<file path="src/rtl/muldiv_pkg.sv">
// Shared encodings for the iterative multiply/divide unit.
`default_nettype none

package muldiv_pkg;

  localparam int DEFAULT_WIDTH = 32;

  localparam logic [1:0] OP_MULTU = 2'b00;
  localparam logic [1:0] OP_MULT  = 2'b01;
  localparam logic [1:0] OP_DIVU  = 2'b10;
  localparam logic [1:0] OP_DIV   = 2'b11;

  localparam logic [1:0] S_IDLE = 2'd0;
  localparam logic [1:0] S_RUN  = 2'd1;
  localparam logic [1:0] S_FIX  = 2'd2;

endpackage

`default_nettype wire

</file>
<file path="src/rtl/muldiv_signfix.sv">
// Combinational conditional two's-complement negate.
`default_nettype none

module muldiv_signfix #(
  parameter int WIDTH = 32
) (
  input  logic [WIDTH-1:0] val_i,
  input  logic             neg_i,
  output logic [WIDTH-1:0] val_o
);

  assign val_o = neg_i ? ((~val_i) + WIDTH'(1)) : val_i;

endmodule

`default_nettype wire

</file>
<file path="src/rtl/muldiv_unit.sv">
// Iterative MULT/MULTU/DIV/DIVU unit with HI/LO; signed variants exist only
// when MULDIV_SIGNED_EN is defined.
`default_nettype none

module muldiv_unit
  import muldiv_pkg::*;
#(
  parameter int WIDTH = DEFAULT_WIDTH
) (
  input  logic             clk,
  input  logic             reset,
  input  logic             start,
  input  logic [1:0]       op,
  input  logic [WIDTH-1:0] rs_data,
  input  logic [WIDTH-1:0] rt_data,
  input  logic             hi_we,
  input  logic             lo_we,
  input  logic [WIDTH-1:0] wdata,
  output logic             busy,
  output logic             done,
  output logic [WIDTH-1:0] hi,
  output logic [WIDTH-1:0] lo
);

  localparam int CW = $clog2(WIDTH);

  logic [1:0]         state_q, state_d;
  logic [CW-1:0]      cnt_q, cnt_d;
  logic [2*WIDTH-1:0] acc_q, acc_d;
  logic [WIDTH-1:0]   opnd_q, opnd_d;
  logic               is_div_q, is_div_d;
  logic               div0_q, div0_d;
  logic [WIDTH-1:0]   hi_q, hi_d;
  logic [WIDTH-1:0]   lo_q, lo_d;
  logic               done_q, done_d;

  logic [WIDTH-1:0]   rs_mag, rt_mag, quo_res, rem_res;
  logic [2*WIDTH-1:0] prod_res;

`ifdef MULDIV_SIGNED_EN
  logic neg_res_q, neg_rem_q;

  always_ff @(posedge clk or posedge reset) begin
    if (reset) begin
      neg_res_q <= 1'b0;
      neg_rem_q <= 1'b0;
    end else if (state_q == S_IDLE && start) begin
      neg_res_q <= op[0] & (rs_data[WIDTH-1] ^ rt_data[WIDTH-1]);
      neg_rem_q <= op[0] & rs_data[WIDTH-1];
    end
  end

  muldiv_signfix #(.WIDTH(WIDTH)) u_rs_mag (
    .val_i(rs_data), .neg_i(op[0] & rs_data[WIDTH-1]), .val_o(rs_mag));
  muldiv_signfix #(.WIDTH(WIDTH)) u_rt_mag (
    .val_i(rt_data), .neg_i(op[0] & rt_data[WIDTH-1]), .val_o(rt_mag));
  muldiv_signfix #(.WIDTH(2*WIDTH)) u_prod_fix (
    .val_i(acc_q), .neg_i(neg_res_q), .val_o(prod_res));
  muldiv_signfix #(.WIDTH(WIDTH)) u_quo_fix (
    .val_i(acc_q[WIDTH-1:0]), .neg_i(neg_res_q), .val_o(quo_res));
  muldiv_signfix #(.WIDTH(WIDTH)) u_rem_fix (
    .val_i(acc_q[2*WIDTH-1:WIDTH]), .neg_i(neg_rem_q), .val_o(rem_res));
`else
  logic unused_op0;
  assign unused_op0 = op[0];
  assign rs_mag     = rs_data;
  assign rt_mag     = rt_data;
  assign prod_res   = acc_q;
  assign quo_res    = acc_q[WIDTH-1:0];
  assign rem_res    = acc_q[2*WIDTH-1:WIDTH];
`endif

  // Multiply: accumulator holds {partial product, remaining multiplier bits}.
  logic [WIDTH:0]     mul_sum;
  logic [2*WIDTH-1:0] mul_step;
  assign mul_sum  = {1'b0, acc_q[2*WIDTH-1:WIDTH]} + (acc_q[0] ? {1'b0, opnd_q} : '0);
  assign mul_step = {mul_sum, acc_q[WIDTH-1:1]};

  // Divide: accumulator holds {partial remainder, dividend/quotient bits}.
  logic [WIDTH:0]     rem_sh, rem_diff;
  logic [2*WIDTH-1:0] div_step;
  assign rem_sh   = {acc_q[2*WIDTH-1:WIDTH], acc_q[WIDTH-1]};
  assign rem_diff = rem_sh - {1'b0, opnd_q};
  assign div_step = rem_diff[WIDTH] ? {rem_sh[WIDTH-1:0], acc_q[WIDTH-2:0], 1'b0}
                                    : {rem_diff[WIDTH-1:0], acc_q[WIDTH-2:0], 1'b1};

  always_ff @(posedge clk or posedge reset) begin
    if (reset) state_q <= S_IDLE;
    else       state_q <= state_d;
  end

  always_comb begin
    state_d = state_q;
    case (state_q)
      S_IDLE:  if (start) state_d = S_RUN;
      S_RUN:   if (cnt_q == CW'(WIDTH-1)) state_d = S_FIX;
      S_FIX:   state_d = S_IDLE;
      default: state_d = S_IDLE;
    endcase
  end

  always_comb begin
    busy = (state_q != S_IDLE);
    done = done_q;
  end

  always_comb begin
    cnt_d    = cnt_q;
    acc_d    = acc_q;
    opnd_d   = opnd_q;
    is_div_d = is_div_q;
    div0_d   = div0_q;
    hi_d     = hi_q;
    lo_d     = lo_q;
    done_d   = 1'b0;
    case (state_q)
      S_IDLE: begin
        if (start) begin
          is_div_d = op[1];
          div0_d   = (rt_data == '0);
          opnd_d   = op[1] ? rt_mag : rs_mag;
          acc_d    = op[1] ? {{WIDTH{1'b0}}, rs_mag} : {{WIDTH{1'b0}}, rt_mag};
          cnt_d    = '0;
        end else begin
          if (hi_we) hi_d = wdata;
          if (lo_we) lo_d = wdata;
        end
      end
      S_RUN: begin
        cnt_d = cnt_q + CW'(1);
        acc_d = is_div_q ? div_step : mul_step;
      end
      S_FIX: begin
        done_d = 1'b1;
        if (is_div_q) begin
          lo_d = div0_q ? '1 : quo_res;
          hi_d = rem_res;
        end else begin
          {hi_d, lo_d} = prod_res;
        end
      end
      default: ;
    endcase
  end

  always_ff @(posedge clk or posedge reset) begin
    if (reset) begin
      cnt_q    <= '0;
      acc_q    <= '0;
      opnd_q   <= '0;
      is_div_q <= 1'b0;
      div0_q   <= 1'b0;
      hi_q     <= '0;
      lo_q     <= '0;
      done_q   <= 1'b0;
    end else begin
      cnt_q    <= cnt_d;
      acc_q    <= acc_d;
      opnd_q   <= opnd_d;
      is_div_q <= is_div_d;
      div0_q   <= div0_d;
      hi_q     <= hi_d;
      lo_q     <= lo_d;
      done_q   <= done_d;
    end
  end

  assign hi = hi_q;
  assign lo = lo_q;

endmodule

`default_nettype wire

</file>
<file path="config.mk">
export PLATFORM = asap7
export DESIGN_NAME = muldiv_unit
export DESIGN_NICKNAME = d
export VERILOG_FILES = /design/src/rtl/muldiv_pkg.sv /design/src/rtl/muldiv_signfix.sv /design/src/rtl/muldiv_unit.sv
export SDC_FILE = /design/constraint.sdc
export NUM_CORES = 1
export LEC_CHECK = 0
export ABC_AREA = 1
export BUFFER_PORTS_ARGS = -buffer_cell BUFx2_ASAP7_75t_R
export CAP_MARGIN = 20
export CORE_ASPECT_RATIO = 2
export CORE_MARGIN = 1
export CORE_UTILIZATION = 38
export CORNER = WC
export DETAILED_ROUTE_END_ITERATION = 10
export PLACE_DENSITY = 0.57
export SYNTH_ARGS = -nofsm -noshare
export SYNTH_HDL_FRONTEND = slang
export SYNTH_SLANG_ARGS = --single-unit
</file>
<file path="constraint.sdc">
# times in ps, capacitances in fF
create_clock -name clk -period 1510 [get_ports clk]
set_clock_uncertainty 15 [all_clocks]
set_input_delay 75.5 -clock clk [delete_from_list [all_inputs] [get_ports clk]]
set_output_delay 75.5 -clock clk [all_outputs]
set_load 5 [all_outputs]
</file>
==> metrics.md <==
| Metric | Value |
|---|---|
| Largest net degree at the start of global routing | 68 |
| Via density | 7.292 |
| Layout area overhead | 10.10% |
| Clock Latency Late Sink | 120 ps |
| Sequential Power Share | 0.179 |
| Clk pwr share | 0.082 |
| Logic gate share of total power | 0.738 |
| Hold Slack | 6.844 ps |
| Crit path time final | 922.7 ps |
| Nets | 2,611 |
| Power per cell area | 5065 nW/um2 |
| Sequential area share after synthesis | 0.2487 |
| Switching share of power | 0.5227 |
| Startpoint Class | flop |
| Util after Layout | 0.4219 |
| Clk sink count | 170 |
| Wire length per cell | 2.858 um |
| Vias | 20,340 |
| Tightest Hold Check Type | input pin to flop |
| Setup Crit Path Kind | flop to flop |
| Die W | 20.46 um |
| Outcome | completed |
| Max Clk Rate | 1084 MHz |
| Final setup TNS | 0 ps |
| Final setup fails | 0 |
| Critical path data required time | 1577 ps |
| Final period util | 0.6111 |
| H-tree depth | 4 |
| Root Buffer Master | BUFx8 |
| Internal | 0.6867 mW |
| CP max FO | 21 |
| DRT iter0 DRCs | 301 |
| Postcts setup bufs | 0 |
| Share of cells above drive strength 1 | 0.2613 |
| DRT Pass-1 Iters | 4 |
| Slew @ Worst Pin | 289.1 ps |
| Post-layout power | 1.445 mW |
| Hold Violations, Final | 0 |
| Die ar. | 796.5 um2 |
| Final WL | 7975 um |
| Ant. Diodes | 0 |
| Vias in the first global route | 18,550 |
| Grt ovf | 0 |
| Clk slew on worst S/H paths | 22 ps |
| Number of synthesis warnings | 1 |
| Max-slew violation count | 0 |
| Die Height | 38.93 um |
| P_leak | 2748 nW |
| RePlAce Congestion | 0.6600 |
| Core area | 676.2 um2 |
| # port buffers | 167 |
| CTS tree | built |
| R2r setup slk | 587 ps |
| Total CTS buffers | 17 |
| Net switching power | 0.7552 mW |
| Ports | 169 |
| First-pass GRT wire length | 11,320 um |
| Unrepaired setup endpoints after global routing | false |
| Syn_area_per_cell | 0.1147 um2 |
| Synth Instances | 2,258 |
| # DRC | 0 |
| CTS max path bufs | 2 |
| Initial Util | 0.3832 |
| Mapped Area | 259.1 um2 |
| Total GRT Usage | 0.1197 |
| Worst Path Arrival | 990 ps |
| Unique masters post-synth | 35 |
| Rows | 136 |
| Max cap viols | 0 |
| FF+latch count, synth | 170 |
| Commonest cells after routing, fill and taps aside | 343 x INVx1, 267 x NAND2x1, 254 x OA21x2 |
| Slew HR | 0.09645 |
| Critical path capture point type | flop |
| Routed Antenna Nets | 0 |
| Most common cell after layout, fill and taps aside | INVx1 |
| Peak VDD IR | 1481 uV |
| DP Wirelength | 6485 um |
critical path, cell delays in order (launching register included):
cell	delay, ps
DFFASRHQNx1	119
INVx1	64
NOR2x1	40
FAx1	77
INVx1	49
AOI21x1	30
OAI21x1	25
OAI21x1	50
NAND2x1	34
AOI21x1	25
OAI21x1	28
NAND2x2	94
BUFx2	125
AOI21x1	33
OA21x2	38
OAI21x1	20
cell type report:
cell class / instances / area, um2
fill: 3662 / 390.9
multi-input combinational: 1598 / 167.4
sequential: 170 / 64.44
inverter: 357 / 15.91
timing repair buffer: 192 / 14.33
tap: 272 / 7.932
tie: 170 / 7.436
clock buffer: 19 / 5.657
clock inverter: 12 / 2.143
per-layer routing:
metal	track usage	wire length, um
M4	0.01904	560
M2	0.2153	2344
M3	0.2912	4654
M7	0.002280	18
M6	0.00007966	0
M5	0.04559	396
path summary, 6_finish.rpt:
path                             start         end  depth (start not counted)
min                        rs_data[13]  opnd_q[13]                          3
max in group asynchronous        reset    cnt_q[2]                          4
max reg2reg                  acc_q[31]   acc_q[45]                         15
min in group asynchronous        reset      lo[24]                          3
max                          acc_q[31]   acc_q[45]                         15
min reg2reg                   cnt_q[4]    cnt_q[4]                          1
power by group through the flow:
stage                     Sequential (mW)  Clock [mW]  Combinational (mW)
final                               0.259       0.119                1.07
after global routing                0.263       0.123                1.11
after CTS                           0.260       0.120                1.06
after global placement              0.261           0                1.06
after floorplan                     0.221           0               0.960
after detailed placement            0.261           0                1.06
state kept, by name, indices dropped and copies added (netlist names):
signal and count:
acc_q 64, hi 32, state_q 2, div0_q 1, lo 32, opnd_q 32
is_div_q 1, done 1, cnt_q 5
cell usage after synthesis:
master	n	area share
NAND2x2	11	0.0062
OAI21x1	165	0.074
INVx2	7	0.0016
BUFx2	95	0.027
INVx1	350	0.059
AOI21x1	165	0.074
NAND3x1	47	0.029
OA21x2	254	0.10
OR3x1	16	0.0054
TIEHIx1	1	0.00017
DFFASRHQNx1	170	0.25
AOI211x1	8	0.0054
NOR2x2	9	0.0051
XOR2x2	67	0.041
BUFx3	16	0.0054
AO32x1	4	0.0018
BUFx4f	5	0.0023
FAx1	2	0.0016
NOR2x1	239	0.081
XNOR2x2	20	0.012
BUFx12f	2	0.0020
AND3x1	24	0.0081
BUFx6f	14	0.0079
XNOR2x1	2	0.0014
AND5x1	4	0.0018
NAND2x1	267	0.090
OA211x2	32	0.014
AND2x2	26	0.0088
OR2x2	1	0.00034
NOR3x1	9	0.0056
AND4x1	4	0.0016
OAI22x1	2	0.0011
AO21x1	216	0.073
AND2x4	1	0.00056
AOI22x1	3	0.0017
logic make-up (layout without fill, tap and decap cells):
| group | Yosys count | after routing | share of synthesized area |
|---|---|---|---|
| AO/OA/AOI/OAI | 849 | 849 | 0.3460 |
| XOR/XNOR | 89 | 89 | 0.05521 |
| adder cells (fa/ha/maj) | 2 | 2 | 0.001576 |
| buffers and inverters | 489 | 580 | 0.1050 |
| flip-flops | 170 | 170 | 0.2487 |
| other | 1 | 170 | 0.0001688 |
| AND/OR/NAND/NOR | 658 | 658 | 0.2433 |
metrics by stage:
step,setup WS [ps],area [um2],std cells
after global routing,564.1,285.2,2790
after CTS,600.7,285.2,2790
after detailed placement,600.7,277.1,2754
after global placement,600.8,277.1,2754
final,587.3,285.2,2790
after floorplan,602.9,266.5,2427
repair_timing:
item | 4_1_cts | 5_1_grt
hold buffers | 5 | 0
gates resized for setup | 0 | 0
endpoints found under the setup margin | 0 | 0
endpoints found under the hold margin | 30 | 0
Power figures use the tool's default switching activity.
